[config.mk]
export PLATFORM = ihp-sg13g2
export DESIGN_NAME = bin_to_bcd_seq
export DESIGN_NICKNAME = d
export VERILOG_FILES = /design/src/rtl/bin_to_bcd_seq.sv
export SDC_FILE = /design/constraint.sdc
export NUM_CORES = 1
export LEC_CHECK = 0
export ABC_AREA = 1
export BUFFER_PORTS_ARGS = -buffer_cell sg13g2_buf_2
export CAP_MARGIN = 40
export CORE_MARGIN = 18
export CORE_UTILIZATION = 56
export CTS_CLUSTER_SIZE = 4
export DETAILED_ROUTE_END_ITERATION = 6
export GPL_TIMING_DRIVEN = 1
export PLACE_DENSITY = 0.82
export SKIP_LAST_GASP = 1
export SYNTH_ARGS = -nofsm -noshare
export SYNTH_HDL_FRONTEND = slang
export SYNTH_SLANG_ARGS = --single-unit
[constraint.sdc]
create_clock -name clk -period 1.12 [get_ports clk]
set_input_delay 0.224 -clock clk [delete_from_list [all_inputs] [get_ports clk]]
set_output_delay 0.224 -clock clk [all_outputs]
set_load 0.01 [all_outputs]
[src/rtl/bin_to_bcd_seq.sv]
// Sequential binary-to-BCD converter (shift-and-add-3), one bit per clock.
// The result register only updates on completion, so downstream decoders never see scratch values.
module bin_to_bcd_seq #(
  parameter int WIDTH = 8,
  parameter int NDIG  = 3
) (
  input  logic                clk,
  input  logic                reset_n,
  input  logic                start,
  input  logic [WIDTH-1:0]    bin,
  output logic                busy,
  output logic                done,
  output logic [4*NDIG-1:0]   bcd
);

  localparam int CW = $clog2(WIDTH + 1);
  localparam int SW = 4 * NDIG;
  localparam logic [CW-1:0] LAST_CNT = CW'(WIDTH - 1);

  function automatic logic [63:0] pow10(input int n);
    logic [63:0] p;
    p = 64'd1;
    for (int i = 0; i < n; i++) p = p * 64'd10;
    return p;
  endfunction

  localparam logic [63:0] BIN_MAX = (64'd1 << WIDTH) - 64'd1;

  if (pow10(NDIG) <= BIN_MAX) begin : g_bad_param
    $error("bin_to_bcd_seq: NDIG too small to hold the largest WIDTH-bit value");
  end

  typedef enum logic [0:0] {
    IDLE  = 1'b0,
    SHIFT = 1'b1
  } state_t;

  state_t             state_q;
  logic [WIDTH-1:0]   shift_q;
  logic [SW-1:0]      scratch_q;
  logic [CW-1:0]      cnt_q;
  logic [SW-1:0]      bcd_q;
  logic               done_q;
  logic               busy_q;

  logic [SW-1:0]      scratch_adj_d;
  logic [SW+WIDTH-1:0] shifted_d;

  // Add-3 correction applied to every digit before the shift.
  always_comb begin
    scratch_adj_d = scratch_q;
    for (int d = 0; d < NDIG; d++) begin
      if (scratch_q[4*d +: 4] >= 4'd5)
        scratch_adj_d[4*d +: 4] = scratch_q[4*d +: 4] + 4'd3;
    end
  end

  assign shifted_d = {scratch_adj_d[SW-2:0], shift_q, 1'b0};

  always_ff @(posedge clk or negedge reset_n) begin
    if (!reset_n) begin
      state_q   <= IDLE;
      shift_q   <= '0;
      scratch_q <= '0;
      cnt_q     <= '0;
      bcd_q     <= '0;
      done_q    <= 1'b0;
      busy_q    <= 1'b0;
    end else begin
      done_q <= 1'b0;
      case (state_q)
        IDLE: begin
          if (start) begin
            shift_q   <= bin;
            scratch_q <= '0;
            cnt_q     <= '0;
            busy_q    <= 1'b1;
            state_q   <= SHIFT;
          end
        end
        SHIFT: begin
          {scratch_q, shift_q} <= shifted_d;
          cnt_q <= cnt_q + CW'(1);
          if (cnt_q == LAST_CNT) begin
            bcd_q   <= shifted_d[SW+WIDTH-1:WIDTH];
            done_q  <= 1'b1;
            busy_q  <= 1'b0;
            state_q <= IDLE;
          end
        end
        default: begin
          state_q <= IDLE;
          busy_q  <= 1'b0;
        end
      endcase
    end
  end

  assign busy = busy_q;
  assign done = done_q;
  assign bcd  = bcd_q;

endmodule

# Word-level counts from Yosys, hierarchy flattened
# Index checks and enable logic that the tools add are counted.
# op_classes
addsub	4
magnitude_cmp	3
n_eq_ne	3
mux	17
bitwise	1
n_reduce_logical	2
# op_table
op	n
$pmux 12 s2	1
$pmux 8 s2	1
$ge 4x3->1 const B	3
$mux 12	1
$mux 4	3
$add 4x2->4 const B	2
$mux 8	1
$pmux 4 s2	1
$mux 1	6
$add 4x1->4 const B	1
$eq 4x3->1 const B	1
$pmux 1 s2	2
$reduce_and 2->1	2
$add 3x2->3 const B	1
$mux 3	1
$ne 2x1->1 const B	1
$ne 2x2->1 const B	1
$not 1->1	1
# word_totals
ff_bits	39
inputBits	11
output_inout_bits	14

# Longest topological paths before layout
# Gate-level depths: netlist (run 1).
# logic_depth
ltp_word	3
ltp_mapped	9
ltp_nobuf	9

# Worst setup path after synthesis (run 1)
# No wires, ideal clock.
# synth_timing
kind	register to register
from	register cnt_q[0]
to	register bcd_q[5] (netlist: bcd[5])
arrival_time_ps	693
slack_ps	301
stages_incl_launch_ff	9
n_path_buf	2
period_less_slack_ps	819
cell_sequence	dfrbpq_1 -> nand2_2 -> nor2_2 -> nand2_2 -> nor2_2 -> buf_8 -> buf_16 -> nand2_2 -> o21ai_1
# synth_between
elab_chain_len	2
# synth_lines
element	line	source
from (decl)	41	logic [CW-1:0] cnt_q;
from (signal assigned)	83	cnt_q <= cnt_q + CW'(1);
$eq 4x3->1	84	if (cnt_q == LAST_CNT) begin
$reduce_and 2->1 (no line)	--	
to (signal assigned)	85	bcd_q <= shifted_d[SW+WIDTH-1:WIDTH];
to (decl)	42	logic [SW-1:0] bcd_q;
# Every way passes these cells.
# A chain may end at the register's enable or synchronous reset.

# Worst setup path in the final report (run 1)
# layout_timing
from	register state_q
to	register scratch_q[4]
# layout_between
elab_chain_len	2
elab_cells_between_ends	3
classes_between	eq/ne (1); mux (1); bitwise (1)
# layout_lines
element	line	source
from (decl)	38	state_t state_q;
from (signal assigned)	62	state_q <= IDLE;
from (signal assigned)	78	state_q <= SHIFT;
from (signal assigned)	88	state_q <= IDLE;
$not 1->1	--	
$pmux 12 s2 or $ne 2x2->1 (tied branches)	--	
to (signal assigned)	82	{scratch_q, shift_q} <= shifted_d;
to (decl)	40	logic [SW-1:0] scratch_q;
# Parallel ways exist; a longest one is shown, timed or not.

==> results.txt, run 1 <==
status: finished, final reports clean
Synth area leaders: dfrbpq_1 59%, nand2_1 16%, o21ai_1 3.7%
Synth top cells by count: 71 x nand2_1, 39 x dfrbpq_1, 15 x inv_1, 13 x o21ai_1, 11 x nand3_1
antenna violations before repair: 0
most frequent cell after synthesis: nand2_1
post-synth top area share: 59.49%
Ant. Diodes: 0
Vias: 1280
Die W: 111.7 µm
final hold viol count: 0
synthesized area per cell: 16.99 µm²
share of layout cells above drive strength 1: 20.00%
critical path startpoint category: register
Ports: 25
Well-Tap Cells: 0
Root Buffer: buf_4
Initial Util: 59.34%
Pleak: 129.4 nW
Mapped Nets: 200
sequential area share after synthesis: 59.49%
Post-DP HPWL: 3734 µm
worst skew pair latency: 0.22 ns
Post-synth top flop: dfrbpq_1
max-cap viol count: 0
Final Max Slew Viols: 0
post-synth cell types: 19
Sequential Area: 1911 µm²
HP Class: in -> reg
Clock Tree Buf Depth: 2
Post-Syn Instances: 189
fin nets: 247
Mapped Area: 3211 µm²
TritonCTS buffer count: 9
gr ovfl total: 0
crit path DAT: 1.08 ns
Fill cells: 281
drt initial violations: 57
Slew @ Worst Pin: 0.2201 ns
setup_tns: 0 ns
Core Area: 5412 µm²
Total Routing Usage GR: 5.839%
fin crit share: 88.90%
count of input and output buffers: 24
Yosys reg bits: 39
hold buffers post-CTS: 0
post-synth top area cell: dfrbpq_1
Die Area: 12480 µm²
maximum number of pins on one net before global-route repair: 9
Worst Path Class, Setup: reg -> reg
CTS tree: built
area taken by multi-input logic gates: 1105 µm²
H-Tree Depth: 3
Clock Skew: 0.004956 ns
unrepaired setup endpoints after global routing: false
clock transition at the registers of the reported paths: 0.04 ns
Sink Count: 39
Ys Warns: 1
min cycle time layout: 0.9957 ns
fmax: 1.004 GHz
worst rel slew slack: 91.22%
router iterations before antenna repair: 4
routability cong.: 0.4885
WP data required: 1.20 ns
post-CTS setup buffer count: 0
vias in the first global route: 1307
Area Overhead vs Synth: 12.60%
Finished Core Util: 66.81%
number of cell rows: 19
CP max FO: 8
Max VDD drop: 23.78 mV
first-pass GRT wire length: 7848 µm
WL per Instance: 20.21 µm
chip height: 111.7 µm
drt via density: 5.447
final setup vio count: 0
DRC Markers: 0
overall routed net length: 4749 µm
power per cell area: 1357 nW/µm²
Resized cells post-CTS: 0
antenna viol nets, final: 0
max-fanout violation count: 0
CP Capture Type: register
-- cell type report --
class | instances | area share [%]
clock buffers | 9 | 3.613
inverters | 18 | 2.860
clock inverters | 1 | 0.1505
flip-flops and latches | 39 | 52.83
repair buffers | 41 | 9.985
multi-input cells | 127 | 30.56
-- kinds of logic after synthesis --
family / synth area share (%)
buf+inv: 6.102
mux: 2.825
flops: 59.49
simple gates: 22.66
xor+xnor: 2.260
compound gates: 6.666
-- placed cells by master, fill, tap and decap left out, drive strengths merged --
cell type	synthesis	routed
xnor2	5	5
nand3	11	11
dfrbpq	39	39
o21ai	13	13
nor2b	2	2
a21o	1	1
a22oi	1	1
a21oi	8	8
inv	18	19
nor2	7	7
mux2	5	5
buf	5	50
nand2	74	74
-- worst max-delay path: stages (launching register included) --
cell and delay (ns):
dfrbpq_1 0.18, buf_1 0.14, nor2_2 0.17, inv_1 0.07, buf_1 0.16, o21ai_1 0.13
-- where the power goes --
group / internal (mW) / switching, mW
logic: 0.590 / 0.766
clock network: 0.297 / 0.290
registers: 2.75 / 0.218
total: 3.63 / 1.27
-- registers in the layout, summed over array words and instances (netlist names) --
| register | count |
|---|---|
| scratch_q | 12 |
| cnt_q | 4 |
| shift_q | 8 |
| bcd | 12 |
| done | 1 |
| state_q | 1 |
| busy | 1 |
-- per-stage QoR --
| step | hold slack, ns | cells | setup slack [ns] | cell area (µm²) | power [mW] |
|---|---|---|---|---|---|
| 2_1_floorplan | 0.2677 | 189 | 0.3008 | 3211 | 3.946 |
| 3_3_place_gp | 0.2788 | 225 | 0.1480 | 3480 | 4.314 |
| 3_5_place_dp | 0.2818 | 225 | 0.1406 | 3480 | 4.359 |
| 4_1_cts | 0.1665 | 235 | 0.1194 | 3616 | 4.948 |
| 5_1_grt | 0.1665 | 235 | 0.03826 | 3616 | 5.233 |
| 6_report | 0.1760 | 235 | 0.1243 | 3616 | 4.906 |
-- worst paths after layout --
| kind | to | start | slack [ns] | cells past startpoint |
|---|---|---|---|---|
| worst max-delay path | scratch_q[4] | state_q | 0.12 | 5 |
| worst min-delay path | shift_q[0] | bin[0] | 0.18 | 3 |
| worst max register to register | scratch_q[4] | state_q | 0.12 | 5 |
| worst min register to register | scratch_q[0] | scratch_q[0] | 0.29 | 2 |
| max in group asynchronous | bcd[2] | reset_n | 0.55 | 3 |
| min in group asynchronous | shift_q[6] | reset_n | 0.24 | 1 |
-- routing by layer --
metal	vias up	routed length, µm	global-route usage (%)
Metal1	722	-	-
Metal2	551	2553	15.05
Metal3	7	2160	9.051
Metal4	0	36	0
Metal5	-	0	0
No activity file was read; power rests on OpenSTA's default activity.
==> run 2, diff against run 1 <==
==> constraint.sdc (replaced) <==
create_clock -name clk -period 1.1 [get_ports clk]
set_input_delay 0.22 -clock clk [delete_from_list [all_inputs] [get_ports clk]]
set_output_delay 0.22 -clock clk [all_outputs]
set_load 0.01 [all_outputs]
==> results.txt, run 2 (synthesis results as in run 1) <==
status: finished, final reports clean
worst rel slew slack: 91.41% (+0.19 points)
Worst Path Class, Setup: reg -> reg
final setup vio count: 0 (unchanged)
Cells after DPL: 224 (-0.44%)
count of input and output buffers: 24 (unchanged)
antenna violations before repair: 0 (unchanged)
number of cell rows: 19 (unchanged)
Pleak: 131.7 nW (+1.7%)
Ports: 25 (unchanged)
CP max FO: 6 (-2)
Clock Tree Buf Depth: 2 (unchanged)
unrepaired setup endpoints after global routing: true
Area Overhead vs Synth: 13.05%
fin nets: 249 (+0.81%)
Sink Count: 39 (unchanged)
Pwr Total: 5.006 mW (+2.0%)
commonest non-fill, non-tap cell in the layout: nand2_1
maximum number of pins on one net before global-route repair: 9 (unchanged)
Fin Hold WS: 0.1792 ns (+0.003254 ns)
Die Area: 12480 µm² (unchanged)
Comb pwr share: 27.8% (+0.2 points)
Total Routing Usage GR: 5.780% (-0.058 points)
WL per Instance: 20.33 µm (+0.62%)
WL Metal2: 2413 µm (-5.5%)
clock transition at the registers of the reported paths: 0.04 ns (about the same)
critical path startpoint category: register
Root Buffer: buf_4
Max VDD drop: 13.02 mV (-45%)
Net Sw Power: 1.311 mW (+3.0%)
area taken by multi-input logic gates: 1105 µm² (unchanged)
TritonCTS buffer count: 9 (unchanged)
sequential share of power: 60.1% (-0.3 points)
fmax: 0.9478 GHz (-5.6%)
max-fanout violation count: 0 (unchanged)
share of layout cells above drive strength 1: 18.99% (-1.0 points)
Ant. Diodes: 0 (unchanged)
Reg2Reg Depth: 6 (+1)
Clk pwr share: 12.2% (+0.2 points)
most frequent cells in the layout: 71 x nand2_1, 39 x dfrbpq_1, 26 x buf_2, 16 x inv_1, 16 x buf_1
routability cong.: 0.4905 (+0.41%)
WP data required: 1.20 ns (about the same)
drt via density: 5.557 (+2.0%)
antenna viol nets, final: 0 (unchanged)
Worst Hold Depth: 3 (unchanged)
min cycle time layout: 1.055 ns (+0.05936 ns)
overall routed net length: 4819 µm (+1.5%)
chip height: 111.7 µm (unchanged)
drt initial violations: 98 (+72%)
hold path endpoint: shift_q[5]
P_int: 3.695 mW (+1.7%)
Finished Core Util: 67.08% (+0.27 points)
router iterations before antenna repair: 5 (+1)
Die W: 111.7 µm (unchanged)
sw frac: 26.19% (+0.24 points)
fin crit share: 95.91% (+7.0 points)
gr ovfl total: 0 (unchanged)
Post-DP HPWL: 3614 µm (-3.2%)
HP Class: in -> reg
power per cell area: 1379 nW/µm² (+1.6%)
hold path start: bin[5]
H-Tree Depth: 3 (unchanged)
max-cap viol count: 0 (unchanged)
Core Area: 5412 µm² (unchanged)
r2r setup slk: 0.04 ns (-0.08 ns)
post-route insts no fill: 237 (+0.85%)
Fill cells: 267 (-5.0%)
CP Capture Type: register
Sequential Area: 1911 µm² (unchanged)
Metal3 wire length: 2248 µm (+4.1%)
Clock Skew: 0.003957 ns (-0.0009990 ns)
CTS tree: built
vias in the first global route: 1329 (+1.7%)
Slew @ Worst Pin: 0.2155 ns (-0.004650 ns)
DRC Markers: 0 (unchanged)
WL Metal4: 157 µm (+340%)
Initial Util: 59.34% (unchanged)
final hold viol count: 0 (unchanged)
worst skew pair latency: 0.22 ns (about the same)
Well-Tap Cells: 0 (unchanged)
first-pass GRT wire length: 7768 µm (-1.0%)
reg2reg end: bcd[3]
worst reg2reg startpoint: cnt_q[0]
Final Max Slew Viols: 0 (unchanged)
crit path DAT: 1.16 ns (+0.08 ns)
Vias: 1317 (+2.9%)
run 2: layout make-up:
type | count | share of cell area [%]
flip-flops and latches | 39 | 52.62
multi-input cells | 127 | 30.43
repair buffers | 43 | 10.34
clock buffers | 9 | 3.598
inverters | 18 | 2.849
clock inverters | 1 | 0.1499
run 2: what timing repair did:
item	CTS	global route
gates resized for setup	0	0
endpoints found under the setup margin	0	9
setup buffers	0	3
hold buffers	0	0
run 2: power groups by stage:
stage	Combinational, mW	Sequential, mW	Clock [mW]
2_1_floorplan	0.981	3.04	0
3_3_place_gp	1.35	3.02	0
3_5_place_dp	1.39	3.03	0
4_1_cts	1.39	3.01	0.622
5_1_grt	1.57	3.06	0.672
6_report	1.39	3.01	0.609
run 2: worst max path at each step:
stage	cells past startpoint	startpoint	slack, ns	endpoint
floorplan	8	cnt_q[0]	0.28	bcd[5]
CTS	6	cnt_q[0]	0.04	bcd[3]
global placement	5	state_q	0.11	scratch_q[5]
finish	6	cnt_q[0]	0.04	bcd[3]
global route	6	cnt_q[0]	-0.005	bcd[3]
detailed placement	6	cnt_q[0]	0.05	bcd[3]
run 2: through the flow:
| stage | TNS, ns | setup slack, ns | cell area, µm² |
|---|---|---|---|
| 2_1_floorplan | 0 | 0.2808 | 3211 |
| 5_1_grt | -0.006713 | -0.005011 | 3631 |
| 4_1_cts | 0 | 0.04336 | 3609 |
| 3_3_place_gp | 0 | 0.1060 | 3473 |
| 3_5_place_dp | 0 | 0.04981 | 3473 |
| 6_report | 0 | 0.04496 | 3631 |
run 2: layer usage:
metal | vias up | GRT usage [%] | part of all wire, %
Metal3 | 31 | 9.226 | 47
Metal1 | 723 | - | -
Metal4 | 0 | 0.1547 | 3.3
Metal2 | 563 | 14.39 | 50
Metal5 | - | 0 | 0
run 2: critical path, cell delays in order, from the launching register on:
cell      delay [ns]
dfrbpq_1        0.22
nand2_2         0.07
nor2_2          0.09
nand2_2         0.08
nor2_2          0.14
buf_1           0.17
mux2_1          0.18
